File: src/rtl/mem_access_unit.sv
// MEM-stage data-memory sequencer: one req/ack transaction per access, store lane alignment,
// load lane extraction, misalign and timeout exceptions. Optional macro SIGNED_LOAD_EN adds sign_ext.
module mem_access_unit #(
  parameter int TIMEOUT = 255
) (
  input  logic        clk,
  input  logic        rst_n,
  input  logic        valid_in,
  input  logic [10:0] ctrl_in,
  input  logic [1:0]  size,
  input  logic [31:0] addr,
  input  logic [31:0] wdata,
`ifdef SIGNED_LOAD_EN
  input  logic        sign_ext,
`endif
  output logic        stall,
  output logic [31:0] rd_data,
  output logic        rd_valid,
  output logic        exc_misalign,
  output logic        exc_bus,
  output logic        mem_req,
  output logic        mem_we,
  output logic [31:0] mem_addr,
  output logic [3:0]  mem_be,
  output logic [31:0] mem_wdata,
  input  logic [31:0] mem_rdata,
  input  logic        mem_ack
);

  localparam logic [0:0] S_IDLE = 1'b0;
  localparam logic [0:0] S_BUSY = 1'b1;
  localparam logic [7:0] TO_LAST = 8'(TIMEOUT - 1);

  logic [0:0]  state_q, state_d;
  logic [7:0]  cnt_q, cnt_d;
  logic        mem_req_q, mem_req_d;
  logic        mem_we_q, mem_we_d;
  logic [31:0] mem_addr_q, mem_addr_d;
  logic [3:0]  mem_be_q, mem_be_d;
  logic [31:0] mem_wdata_q, mem_wdata_d;
  logic [31:0] rd_data_q, rd_data_d;
  logic        rd_valid_q, rd_valid_d;
  logic        exc_mis_q, exc_mis_d;
  logic        exc_bus_q, exc_bus_d;
  logic [1:0]  size_q, size_d;
  logic [1:0]  off_q, off_d;
  logic        sext_q, sext_d;

  logic mem_op, is_wr, aligned, accept, sext_in;
  logic unused_ctrl;

`ifdef SIGNED_LOAD_EN
  assign sext_in = sign_ext;
`else
  assign sext_in = 1'b0;
`endif

  assign unused_ctrl = ^{ctrl_in[10:9], ctrl_in[6:0]};

  function automatic logic [3:0] be_gen(input logic [1:0] sz, input logic [1:0] off);
    case (sz)
      2'b01:   be_gen = off[1] ? 4'b1100 : 4'b0011;
      2'b10:   be_gen = 4'b0001 << off;
      default: be_gen = 4'b1111;
    endcase
  endfunction

  function automatic logic [31:0] lane_gen(input logic [1:0] sz, input logic [31:0] wd);
    case (sz)
      2'b01:   lane_gen = {2{wd[15:0]}};
      2'b10:   lane_gen = {4{wd[7:0]}};
      default: lane_gen = wd;
    endcase
  endfunction

  function automatic logic [31:0] load_ext(input logic [1:0] sz, input logic [1:0] off,
                                           input logic sx, input logic [31:0] rdata);
    logic [7:0]  b;
    logic [15:0] h;
    case (off)
      2'd0:    b = rdata[7:0];
      2'd1:    b = rdata[15:8];
      2'd2:    b = rdata[23:16];
      default: b = rdata[31:24];
    endcase
    h = off[1] ? rdata[31:16] : rdata[15:0];
    case (sz)
      2'b01:   load_ext = {{16{sx & h[15]}}, h};
      2'b10:   load_ext = {{24{sx & b[7]}}, b};
      default: load_ext = rdata;
    endcase
  endfunction

  assign mem_op = valid_in & (ctrl_in[8] | ctrl_in[7]);
  assign is_wr  = ctrl_in[7];

  always_comb begin
    case (size)
      2'b01:   aligned = ~addr[0];
      2'b10:   aligned = 1'b1;
      default: aligned = (addr[1:0] == 2'b00);
    endcase
  end

  assign accept = (state_q == S_IDLE) & mem_op & aligned;
  assign stall  = accept | (state_q == S_BUSY);

  always_comb begin
    state_d     = state_q;
    cnt_d       = cnt_q;
    mem_req_d   = mem_req_q;
    mem_we_d    = mem_we_q;
    mem_addr_d  = mem_addr_q;
    mem_be_d    = mem_be_q;
    mem_wdata_d = mem_wdata_q;
    rd_data_d   = rd_data_q;
    size_d      = size_q;
    off_d       = off_q;
    sext_d      = sext_q;
    rd_valid_d  = 1'b0;
    exc_mis_d   = 1'b0;
    exc_bus_d   = 1'b0;
    case (state_q)
      S_IDLE: begin
        if (mem_op && !aligned) begin
          exc_mis_d = 1'b1;
        end else if (accept) begin
          state_d     = S_BUSY;
          cnt_d       = 8'd0;
          mem_req_d   = 1'b1;
          mem_we_d    = is_wr;
          mem_addr_d  = {addr[31:2], 2'b00};
          mem_be_d    = be_gen(size, addr[1:0]);
          mem_wdata_d = lane_gen(size, wdata);
          size_d      = size;
          off_d       = addr[1:0];
          sext_d      = sext_in;
        end
      end
      default: begin
        // An ack in the expiry cycle still completes the access normally.
        if (mem_ack) begin
          state_d   = S_IDLE;
          mem_req_d = 1'b0;
          if (!mem_we_q) begin
            rd_valid_d = 1'b1;
            rd_data_d  = load_ext(size_q, off_q, sext_q, mem_rdata);
          end
        end else if (cnt_q == TO_LAST) begin
          state_d   = S_IDLE;
          mem_req_d = 1'b0;
          exc_bus_d = 1'b1;
        end else begin
          cnt_d = cnt_q + 8'd1;
        end
      end
    endcase
  end

  always_ff @(posedge clk) begin
    if (!rst_n) begin
      state_q     <= S_IDLE;
      cnt_q       <= 8'd0;
      mem_req_q   <= 1'b0;
      mem_we_q    <= 1'b0;
      mem_addr_q  <= 32'd0;
      mem_be_q    <= 4'd0;
      mem_wdata_q <= 32'd0;
      rd_data_q   <= 32'd0;
      rd_valid_q  <= 1'b0;
      exc_mis_q   <= 1'b0;
      exc_bus_q   <= 1'b0;
      size_q      <= 2'd0;
      off_q       <= 2'd0;
      sext_q      <= 1'b0;
    end else begin
      state_q     <= state_d;
      cnt_q       <= cnt_d;
      mem_req_q   <= mem_req_d;
      mem_we_q    <= mem_we_d;
      mem_addr_q  <= mem_addr_d;
      mem_be_q    <= mem_be_d;
      mem_wdata_q <= mem_wdata_d;
      rd_data_q   <= rd_data_d;
      rd_valid_q  <= rd_valid_d;
      exc_mis_q   <= exc_mis_d;
      exc_bus_q   <= exc_bus_d;
      size_q      <= size_d;
      off_q       <= off_d;
      sext_q      <= sext_d;
    end
  end

  assign mem_req      = mem_req_q;
  assign mem_we       = mem_we_q;
  assign mem_addr     = mem_addr_q;
  assign mem_be       = mem_be_q;
  assign mem_wdata    = mem_wdata_q;
  assign rd_data      = rd_data_q;
  assign rd_valid     = rd_valid_q;
  assign exc_misalign = exc_mis_q;
  assign exc_bus      = exc_bus_q;

endmodule

File: config.mk
export PLATFORM = asap7
export DESIGN_NAME = mem_access_unit
export DESIGN_NICKNAME = d
export VERILOG_FILES = /design/src/rtl/mem_access_unit.sv
export SDC_FILE = /design/constraint.sdc
export NUM_CORES = 1
export LEC_CHECK = 0
export BUFFER_PORTS_ARGS = -buffer_cell BUFx2_ASAP7_75t_R
export CORE_MARGIN = 2
export CORE_UTILIZATION = 47
export CORNER = BC
export CTS_CLUSTER_DIAMETER = 5
export DETAILED_ROUTE_END_ITERATION = 16
export PLACE_DENSITY = 0.79
export REMOVE_ABC_BUFFERS = 1
export SETUP_SLACK_MARGIN = 5.0
export SYNTH_ARGS = -nofsm -noshare
export SYNTH_HDL_FRONTEND = slang
export SYNTH_SLANG_ARGS = --single-unit
File: constraint.sdc
# times in ps, capacitances in fF
create_clock -name clk -period 180 [get_ports clk]
set_clock_uncertainty 5 [all_clocks]
set_input_delay 9 -clock clk [delete_from_list [all_inputs] [get_ports clk]]
set_output_delay 9 -clock clk [all_outputs]
set_load 2 [all_outputs]
==> impl_metrics.csv, run 1 <==
group,metric,value,unit
outcome,status,"finished, violations left",
outcome,violations,"negative setup slack",
global_route,grt_overflow,0,
clock_network,cts_max_level,4,
setup_path,slowest_stage,"OR4x2",
floorplan,num_rows,48,
cells_and_area,drive_gt1_frac,0.6277,
drt,viasPerCell,6.658,
sta,fmax,5.382,GHz
sta,fin_ws,-5.793,ps
clock_network,cts.sinks,116,
clock_network,clkTransAtPathRegs,11,ps
sta,slew_headroom,0.8087,
placement,place.gp.congestion,0.5625,
worst_hold_path,min_path_cells,5,
pwr,powerDensity,23730,nW/µm²
setup_path,reg2reg_depth,6,
clock_network,cts_buffers,17,
floorplan,die_x,17.25,µm
sta,hold_viol,0,
worst_hold_path,min_to,"rd_data[1]$_SDFFE_PN0P_",
worst_hold_path,hp-start,"mem_rdata[1]",
setup_path,worstPathRequired,233,ps
synthesis,yosysSeqAreaShare,0.4097,
sta,rsz0062_at_grt,"yes",
sta,setup_viol,5,
setup_path,critical_path_arrival,239,ps
sta,slew_viol_final,0,
setup_path,max_stage_delay,38,ps
synthesis,ys_types,33,
setup_path,worstSetupEndpointType,"flip-flop",
floorplan,start_util,0.4835,
setup_path,cp-start-kind,"flip-flop",
placement,numPortBuffers,207,
setup_path,worstReg2RegEnd,"cnt_q[2]$_SDFFE_PN0P_",
cells_and_area,antenna_cells,0,
floorplan,die_h,17.25,µm
drt,wl,2894,µm
clock_network,cts_tree,"built",
floorplan,coreArea,170.8,µm²
cells_and_area,fin_cells,1318,
floorplan,io_pins,219,
sta,min_period,185.8,ps
global_route,grt_max_degree,35,
sta,fin_crit_sh,1.032,
drt,vias,8775,
placement,place_worst_setup_slack,-18.56,ps
global_route,grt_pass1_wl,3869,µm
synthesis,ys_warn_count,1,
synthesis,synthTopCellsByArea,"DFFHQNx1 (41%), OA211x2 (12%), NAND2x1 (7.7%)",
flow_run,drv_cap,0,
setup_path,cp_max_fo,5,
pwr,leakagePower,86.03,nW
cells_and_area,final_common_cell,"BUFx2",
drt,ant_nets,0,
synthesis,synthCells,666,
sta,tightest_slew,61.21,ps
setup_path,path_class,"reg -> reg",
cells_and_area,layout_common_cells,"BUFx2 (521), INVx1 (122), DFFHQNx1 (116)",
cells_and_area,areaGrowthSynthToFinish,59.77,%
clock_network,clk_latency,62,ps
pwr,ir_worst_vdd,8.148,mV
worst_hold_path,hold_path_class,"in -> reg",
placement,dp.cells,967,
setup_path,regToRegStartpoint,"cnt_q[5]$_SDFFE_PN0P_",
synthesis,synth_top_area_share,0.4097,
synthesis,synth-seq-cells,116,
clock_network,clockBufferDepth,2,
global_route,first_global_vias,7575,
synthesis,avgSynthCellArea,0.1240,µm²
drt,drt_first_pass_iters,4,
placement,dp_hpwl,1642,µm
clock_network,root_buffer,"BUFx4",
floorplan,die_area,297.7,µm²
drt,drc,0,
setup_path,cp-startpoint,"cnt_q[5]$_SDFFE_PN0P_",
setup_path,crit_path_cell_trace,"OR5x1, OR4x2, NAND2x2, BUFx3, AOI211x1, OA21x2",
synthesis,synth_area,82.57,µm²
drt,wl_per_cell,2.196,µm
cells_and_area,nFillCells,587,
cells_and_area,fin_nets,1322,
setup_path,r2r_slack,-6,ps
drt,first_iter_violations,306,
global_route,gr-usage-all-layers,0.1001,
synthesis,yosys.area.top_type,"DFFHQNx1",
-- what timing repair did --
item,CTS,global route
gates resized for setup,3,9
endpoints found under the hold margin,111,81
pin swaps,10,6
gates cloned,1,0
setup buffers,1,2
setup endpoints to repair,9,65
hold buffers,202,113
-- logic make-up (layout without fill, tap and decap cells) --
family / after synthesis / count (layout) / synth area share
other: 1 / 2 / 0.0005298
flip-flops: 116 / 116 / 0.4097
AND/OR/NAND/NOR: 169 / 170 / 0.1817
buffers and inverters: 172 / 726 / 0.1116
XOR/XNOR: 4 / 4 / 0.007770
AO/OA/AOI/OAI: 204 / 204 / 0.2887
-- sequential cells by signal, summed over array words and instances (netlist names) --
signal,count
mem_be,4
cnt_q,8
mem_we,1
size_q,2
mem_addr,30
exc_misalign,1
rd_data,32
mem_wdata,32
off_q,2
mem_req,1
exc_bus,1
rd_valid,1
state_q,1
-- metrics by stage --
step                      power (mW)  utilization  setup TNS, ps  hold WS, ps  instance area, µm²
after floorplan                1.496            -         -23919        3.462               78.79
after detailed placement       1.645       0.5949         -114.5        26.61               101.6
after global routing           3.192       0.7725         -105.6       0.1279               131.9
after CTS                      3.044       0.7200         -28.35       -29.27               123.0
final                          3.130       0.7725         -18.28        1.964               131.9
after global placement         1.641       0.5949         -106.2        26.41               101.6
-- where the power goes --
part           switching [mW]  leakage [nW]  internal (mW)
sequential             0.0427          19.0           1.06
clock                   0.493          5.62          0.834
combinational           0.307          61.5          0.394
total                   0.843          86.0           2.29
-- worst max path at each step --
stage / end / slack (ps) / cells after the start
2_1_floorplan: cnt_q[2]$_SDFFE_PN0P_ / -324 / 5
3_3_place_gp: cnt_q[2]$_SDFFE_PN0P_ / -18 / 6
3_5_place_dp: cnt_q[2]$_SDFFE_PN0P_ / -19 / 6
4_1_cts: cnt_q[6]$_SDFFE_PN0P_ / -7 / 6
5_1_grt: cnt_q[2]$_SDFFE_PN0P_ / -9 / 6
6_report: cnt_q[2]$_SDFFE_PN0P_ / -6 / 6
-- worst max-delay path, delay by kind of cell, from the launching register on --
family | cells | cell delay (ps)
AND/OR/NAND/NOR | 3 | 92
flip-flops | 1 | 38
buffers and inverters | 1 | 17
AO/OA/AOI/OAI | 2 | 31
-- routing by layer --
metal  up-vias  wire length (µm)  GRT usage
M7           -                 0          0
M6           0                 0          0
M5           0               182    0.04986
M4         168               336    0.03964
M3         763              1504     0.2089
M2        4496               872     0.1887
M1        3348                 -          -
-- cell usage after synthesis (all sizes together) --
library cell,n
AO32,5
XOR2,3
BUF,49
OA21,23
OR2,2
AOI221,1
OR5,2
AOI21,4
NOR2,5
AND5,1
AND2,42
AO21,32
AO221,19
AO22,31
XNOR2,1
OR3,16
OAI21,3
OA222,1
NAND2,74
OA211,83
INV,123
AOI211,1
AND4,1
AND3,25
DFFHQN,116
TIELO,1
OA31,1
OR4,1
-- final cells by class --
cell class / instances / area, µm² / area share
timing repair buffer: 571 / 43.64 / 0.3308
multi-input combinational: 378 / 39.99 / 0.3032
sequential: 116 / 33.83 / 0.2564
inverter: 123 / 5.395 / 0.04089
clock buffer: 22 / 5.030 / 0.03813
tap: 96 / 2.799 / 0.02122
clock inverter: 10 / 1.152 / 0.008731
tie: 2 / 0.08748 / 0.0006631
Note: power is estimated with default switching activity, not from simulation.
==> inputs of run 2 (changes only) <==
--- a/config.mk
+++ b/config.mk
@@ -7,11 +7,11 @@
 export LEC_CHECK = 0
 export BUFFER_PORTS_ARGS = -buffer_cell BUFx2_ASAP7_75t_R
 export CORE_MARGIN = 2
-export CORE_UTILIZATION = 47
+export CORE_UTILIZATION = 45
 export CORNER = BC
 export CTS_CLUSTER_DIAMETER = 5
 export DETAILED_ROUTE_END_ITERATION = 16
-export PLACE_DENSITY = 0.79
+export PLACE_DENSITY = 0.76
 export REMOVE_ABC_BUFFERS = 1
 export SETUP_SLACK_MARGIN = 5.0
 export SYNTH_ARGS = -nofsm -noshare
==> run 2 against run 1 <==
The flow still finishes with violations (negative setup slack). Critical path depth is 1 lower. Non-clock buffer count is 26 higher. Final cell count is 2.1% higher. Clock-buffer cell count is 2 higher. Sequential power hardly changed. Sequential share of layout area is 0.40 points lower. Sequential cell count stayed put. Worst hold slack better by 0.47 ps. Critical endpoint is now cnt_q[6]$_SDFFE_PN0P_. Largest cell class unchanged. Largest power group unchanged.
==> impl_metrics.csv, run 2 (synthesis gave the netlist of run 1 again) <==
group,metric,value,unit
outcome,status,"finished, violations left",
outcome,violations,"negative setup slack",
drt,vias,8776,
worst_hold_path,hp-start,"mem_rdata[3]",
cells_and_area,fin_nets,1348,
drt,ant_nets,0,
setup_path,crit_path_cell_trace,"OR5x1, OR4x2, NAND2x2, AND3x1, OA31x2",
setup_path,worstPathRequired,228,ps
drt,m4WireLength,339,µm
drt,first_iter_violations,227,
global_route,first_global_vias,7628,
global_route,grt_pass1_wl,3793,µm
clock_network,cts_buffers,17,
worst_hold_path,min_path_cells,5,
sta,min_period,192.9,ps
floorplan,coreArea,177.9,µm²
drt,wl,2895,µm
sta,fmax,5.185,GHz
setup_path,worstSetupEndpointType,"flip-flop",
cells_and_area,drive_gt1_frac,0.6354,
floorplan,die_area,307.8,µm²
floorplan,die_h,17.55,µm
floorplan,start_util,0.4641,
setup_path,critical_path_arrival,241,ps
clock_network,cts_max_level,4,
sta,hold_viol,0,
clock_network,clkTransAtPathRegs,11,ps
setup_path,r2r_slack,-13,ps
floorplan,io_pins,219,
cells_and_area,antenna_cells,0,
clock_network,root_buffer,"BUFx4",
cells_and_area,final_common_cell,"BUFx2",
pwr,p_sw,845.6,µW
cells_and_area,fin_cells,1346,
setup_path,reg2reg_depth,5,
drt,wirelength_m2,879,µm
clock_network,cts_tree,"built",
global_route,grt_overflow,0,
clock_network,clk_latency,62,ps
sta,slew_headroom,0.8243,
drt,viasPerCell,6.520,
pwr,ir_worst_vdd,8.747,mV
drt,wl_m3,1459,µm
pwr,leakagePower,87.95,nW
sta,slew_viol_final,0,
worst_hold_path,min_to,"rd_data[3]$_SDFFE_PN0P_",
pwr,switching_share,0.2592,
cells_and_area,layout_common_cells,"BUFx2 (540), INVx1 (120), DFFHQNx1 (116)",
cells_and_area,areaGrowthSynthToFinish,62.30,%
pwr,p_comb_frac,0.219,
placement,dp_hpwl,1653,µm
pwr,pwr-share-clk,0.443,
sta,rsz0062_at_grt,"yes",
drt,drc,0,
sta,setup_viol,8,
setup_path,worstReg2RegEnd,"cnt_q[6]$_SDFFE_PN0P_",
pwr,finalPower,3.263,mW
sta,fin_crit_sh,1.072,
flow_run,drv_cap,0,
clock_network,cts.sinks,116,
setup_path,max_stage_delay,42,ps
global_route,gr-usage-all-layers,0.09552,
setup_path,slowest_stage,"OR5x1",
clock_network,clockBufferDepth,2,
placement,place.gp.congestion,0.5659,
setup_path,cp-start-kind,"flip-flop",
floorplan,die_x,17.55,µm
setup_path,cp_max_fo,6,
cells_and_area,nFillCells,735,
drt,wl_per_cell,2.151,µm
placement,dp.cells,972,
worst_hold_path,hold_path_class,"in -> reg",
sta,tightest_slew,56.22,ps
pwr,powerDensity,24350,nW/µm²
floorplan,num_rows,49,
sta,tns,-81.59,ps
placement,numPortBuffers,207,
sta,fin_ws,-12.87,ps
global_route,grt_max_degree,38,
pwr,power.share.sequential,0.338,
setup_path,regToRegStartpoint,"cnt_q[5]$_SDFFE_PN0P_",
pwr,p_int,2.417,mW
drt,drt_first_pass_iters,4,
setup_path,path_class,"reg -> reg",
-- run 2: cell type report --
type	count	area, µm²	share of cell area
clock inverter	8	0.8019	0.005984
tie	2	0.08748	0.0006528
inverter	123	5.424	0.04047
tap	98	2.858	0.02133
timing repair buffer	597	45.46	0.3392
clock buffer	24	5.788	0.04319
multi-input combinational	378	39.76	0.2967
sequential	116	33.83	0.2524
-- run 2: timing repair --
| action | in CTS | in global routing |
|---|---|---|
| resized for setup | 1 | 9 |
| endpoints found under the setup margin | 34 | 30 |
| hold endpoints to repair | 109 | 85 |
| pin swaps | 9 | 3 |
| hold buffers | 204 | 130 |
| setup buffers | 4 | 3 |
| gates cloned | 1 | 0 |
-- run 2: worst max-delay path, delay by kind of cell, from the launching register on --
| kind | cells | cell delay [ps] |
|---|---|---|
| simple gates | 4 | 121 |
| flops | 1 | 38 |
| compound gates | 1 | 20 |
-- run 2: routing by layer --
metal | part of all wire | global-route usage
M7 | 0 | 0
M6 | 0 | 0
M5 | 0.075 | 0.03889
M4 | 0.12 | 0.04367
M3 | 0.50 | 0.1979
M2 | 0.30 | 0.1849
-- run 2: power by group through the flow --
stage                     Combinational [mW]  Sequential [mW]  Clock (mW)
after CTS                              0.629             1.10        1.45
after global placement                 0.518             1.13           0
final                                  0.714             1.10        1.45
after detailed placement               0.520             1.13           0
after floorplan                        0.366             1.13           0
after global routing                   0.740             1.10        1.48
-- run 2: worst max-delay path by stage --
stage                           from                     to  slack (ps)  depth (start not counted)
3_3_place_gp   cnt_q[5]$_SDFFE_PN0P_  cnt_q[6]$_SDFFE_PN0P_         -18                          5
6_report       cnt_q[5]$_SDFFE_PN0P_  cnt_q[6]$_SDFFE_PN0P_         -13                          5
5_1_grt        cnt_q[5]$_SDFFE_PN0P_  cnt_q[6]$_SDFFE_PN0P_         -16                          5
2_1_floorplan     state_q$_SDFF_PN0_  cnt_q[2]$_SDFFE_PN0P_        -324                          5
3_5_place_dp   cnt_q[5]$_SDFFE_PN0P_  cnt_q[6]$_SDFFE_PN0P_         -19                          5
4_1_cts        cnt_q[1]$_SDFFE_PN0P_  cnt_q[6]$_SDFFE_PN0P_         -14                          5
-- run 2: metrics by stage --
| stage | worst slack (ps) | util | cell area [µm²] | hold WS [ps] |
|---|---|---|---|---|
| 2_1_floorplan | -324.2 | - | 78.79 | 3.462 |
| 3_3_place_gp | -17.90 | 0.5728 | 101.9 | 26.44 |
| 3_5_place_dp | -19.36 | 0.5728 | 101.9 | 26.57 |
| 4_1_cts | -13.90 | 0.6963 | 123.9 | -22.34 |
| 5_1_grt | -16.17 | 0.7533 | 134.0 | 0.6604 |
| 6_report | -12.87 | 0.7533 | 134.0 | 2.430 |
==> inputs of run 3 (changes only) <==
--- a/config.mk
+++ b/config.mk
@@ -5,13 +5,13 @@
 export SDC_FILE = /design/constraint.sdc
 export NUM_CORES = 1
 export LEC_CHECK = 0
-export BUFFER_PORTS_ARGS = -buffer_cell BUFx2_ASAP7_75t_R
 export CORE_MARGIN = 2
 export CORE_UTILIZATION = 45
 export CORNER = BC
+export CTS_BUF_LIST = BUFx8_ASAP7_75t_R
 export CTS_CLUSTER_DIAMETER = 5
 export DETAILED_ROUTE_END_ITERATION = 16
-export PLACE_DENSITY = 0.76
+export DONT_BUFFER_PORTS = 1
 export REMOVE_ABC_BUFFERS = 1
 export SETUP_SLACK_MARGIN = 5.0
 export SYNTH_ARGS = -nofsm -noshare
==> run 3 against run 2 <==
The flow finishes with violations (negative hold slack, negative setup slack). Largest cell class is now multi-input combinational cells. Sequential cell count did not move. Via count fell by 17%. Final area fell by 18%. Setup slack improved by 8.4 ps. Utilization fell by 13 points. Fmax rose by 4.5%. Clock power fell by 37%. Global-route usage fell by 0.81 points. Sequential power barely moved. Critical path depth rose by 1. Die area did not move. Sequential share of layout area rose by 5.4 points.
==> impl_metrics.csv, run 3 (synthesis gave the netlist of run 1 again) <==
group,metric,value,unit
drt,ant_nets,0,
cells_and_area,fin_nets,1050,
setup_path,crit_path_cell_trace,"OR5x1, OR4x2, BUFx3, AND2x4, AND5x1, AO21x1",
placement,dp_hpwl,1577,µm
global_route,grt_overflow,0,
sta,slew_headroom,0.4563,
placement,place.gp.congestion,0.5593,
setup_path,cp_max_fo,3,
worst_hold_path,hold_path_class,"in -> reg",
worst_hold_path,hp-start,"rst_n",
floorplan,die_area,307.8,µm²
drt,drt_first_pass_iters,4,
pwr,powerDensity,23190,nW/µm²
floorplan,io_pins,219,
clock_network,cts_tree,"built",
cells_and_area,final_common_cell,"BUFx2",
clock_network,root_buffer,"BUFx8",
pwr,ir_worst_vdd,6.837,mV
cells_and_area,layout_common_cells,"BUFx2 (243), INVx1 (122), DFFHQNx1 (115)",
outcome,status,"finished, violations left",
clock_network,clkTransAtPathRegs,12,ps
clock_network,cts_max_level,4,
drt,viasPerCell,6.924,
flow_run,drv_cap,0,
clock_network,clockBufferDepth,2,
clock_network,clk_latency,47,ps
cells_and_area,ff_latch_area,33.84,µm²
drt,wl,2425,µm
setup_path,r2r_slack,-4,ps
clock_network,cts.sinks,116,
sta,hold_viol,43,
drt,vias,7256,
pwr,p_comb_frac,0.212,
global_route,grt_max_degree,117,
sta,fin_crit_sh,1.025,
pwr,p_sw,720.7,µW
outcome,violations,"negative hold slack, negative setup slack",
drt,wl_m3,1128,µm
setup_path,slowest_stage,"OR4x2",
sta,setup_viol,15,
placement,place_worst_setup_slack,-14.44,ps
pwr,p_int,1.842,mW
drt,wl_per_cell,2.314,µm
drt,wirelength_m2,801,µm
pwr,switching_share,0.2812,
setup_path,worstPathRequired,218,ps
setup_path,regToRegStartpoint,"cnt_q[4]$_SDFFE_PN0P_",
setup_path,worstReg2RegEnd,"cnt_q[1]$_SDFFE_PN0P_",
setup_path,reg2reg_depth,6,
global_route,first_global_vias,6465,
setup_path,critical_path_arrival,222,ps
floorplan,die_h,17.55,µm
sta,tightest_slew,174.0,ps
setup_path,cp-start-kind,"flip-flop",
setup_path,cp-startpoint,"cnt_q[4]$_SDFFE_PN0P_",
sta,min_period,184.5,ps
global_route,grt_pass1_wl,3425,µm
cells_and_area,multi_input_area,40.10,µm²
drt,drc,0,
pwr,pwr-share-clk,0.359,
clock_network,cts_buffers,17,
sta,rsz0062_at_grt,"yes",
setup_path,max_stage_delay,38,ps
sta,slew_viol_final,0,
cells_and_area,drive_gt1_frac,0.5253,
pwr,power.share.sequential,0.429,
cells_and_area,nFillCells,871,
pwr,leakagePower,72.18,nW
global_route,gr-usage-all-layers,0.08740,
sta,fin_ws,-4.499,ps
setup_path,worstSetupEndpointType,"flip-flop",
drt,first_iter_violations,186,
cells_and_area,areaGrowthSynthToFinish,33.89,%
sta,holdWs,-31.86,ps
setup_path,path_class,"reg -> reg",
floorplan,die_x,17.55,µm
drt,m4WireLength,291,µm
floorplan,num_rows,49,
cells_and_area,antenna_cells,0,
floorplan,coreArea,177.9,µm²
sta,fmax,5.420,GHz
setup_path,crit_end,"cnt_q[1]$_SDFFE_PN0P_",
floorplan,start_util,0.4641,
placement,numPortBuffers,0,
==> run 3: cell types whose count changed in the layout (fill, tap and decap cells not counted), sizes merged <==
cell | before | now
INV | 131 | 137
BUF | 621 | 317
==> run 3: timing repair <==
| item | 4_1_cts | 5_1_grt |
|---|---|---|
| endpoints found under the hold margin | 116 | 114 |
| gates cloned | 1 | 4 |
| pin swaps | 13 | 11 |
| setup endpoints to repair | 9 | 79 |
| resized for setup | 2 | 30 |
| hold buffers | 160 | 83 |
| setup buffers | 3 | 7 |
==> run 3: per-layer routing <==
layer | vias to the layer above | track usage | part of all wire
M1 | 2804 | - | -
M2 | 3754 | 0.1696 | 0.33
M3 | 543 | 0.1712 | 0.47
M4 | 155 | 0.04111 | 0.12
M5 | 0 | 0.04732 | 0.084
M6 | 0 | 0 | 0
M7 | - | 0 | 0
==> run 3: worst min path at each step <==
stage	endpoint	slack, ps	cells after the start
after detailed placement	mem_addr[3]$_SDFFE_PN0P_	15	1
after floorplan	cnt_q[7]$_SDFFE_PN0P_	3	1
final	cnt_q[0]$_SDFFE_PN0P_	-32	1
after CTS	cnt_q[0]$_SDFFE_PN0P_	-33	1
after global placement	mem_addr[28]$_SDFFE_PN0P_	15	1
after global routing	cnt_q[0]$_SDFFE_PN0P_	-36	1
==> run 3: area by class of cell <==
class / count / share of cell area
tap: 98 / 0.02585
timing repair buffer: 299 / 0.2172
tie: 2 / 0.0007913
inverter: 123 / 0.04906
clock buffer: 18 / 0.02849
clock inverter: 14 / 0.009760
multi-input combinational: 378 / 0.3627
sequential: 116 / 0.3061
==> run 3: critical path: cells and delay by family, from the launching register on <==
kind                   cells  cell delay [ps]
flip-flops                 1               37
buffers and inverters      1               19
AND/OR/NAND/NOR            4              103
AO/OA/AOI/OAI              1               15
==> run 3: power groups by stage <==
stage                     combinational (mW)  sequential [mW]  clock (mW)
after floorplan                        0.366             1.13           0
after global placement                 0.378             1.13           0
after detailed placement               0.381             1.13           0
after CTS                              0.476             1.10       0.931
after global routing                   0.567             1.10       0.959
final                                  0.544             1.10       0.920
==> run 3: metrics by stage <==
stage | cell area (µm²) | TNS, ps | utilization | power (mW) | cells
6_report | 110.5 | -19.07 | 0.6214 | 2.563 | 1048
5_1_grt | 110.5 | -225.0 | 0.6214 | 2.628 | 1048
4_1_cts | 102.1 | -7.293 | 0.5742 | 2.504 | 954
3_5_place_dp | 85.79 | -80.00 | 0.4823 | 1.506 | 758
3_3_place_gp | 85.79 | -67.45 | 0.4823 | 1.503 | 758
2_1_floorplan | 78.79 | -23919 | - | 1.496 | 618
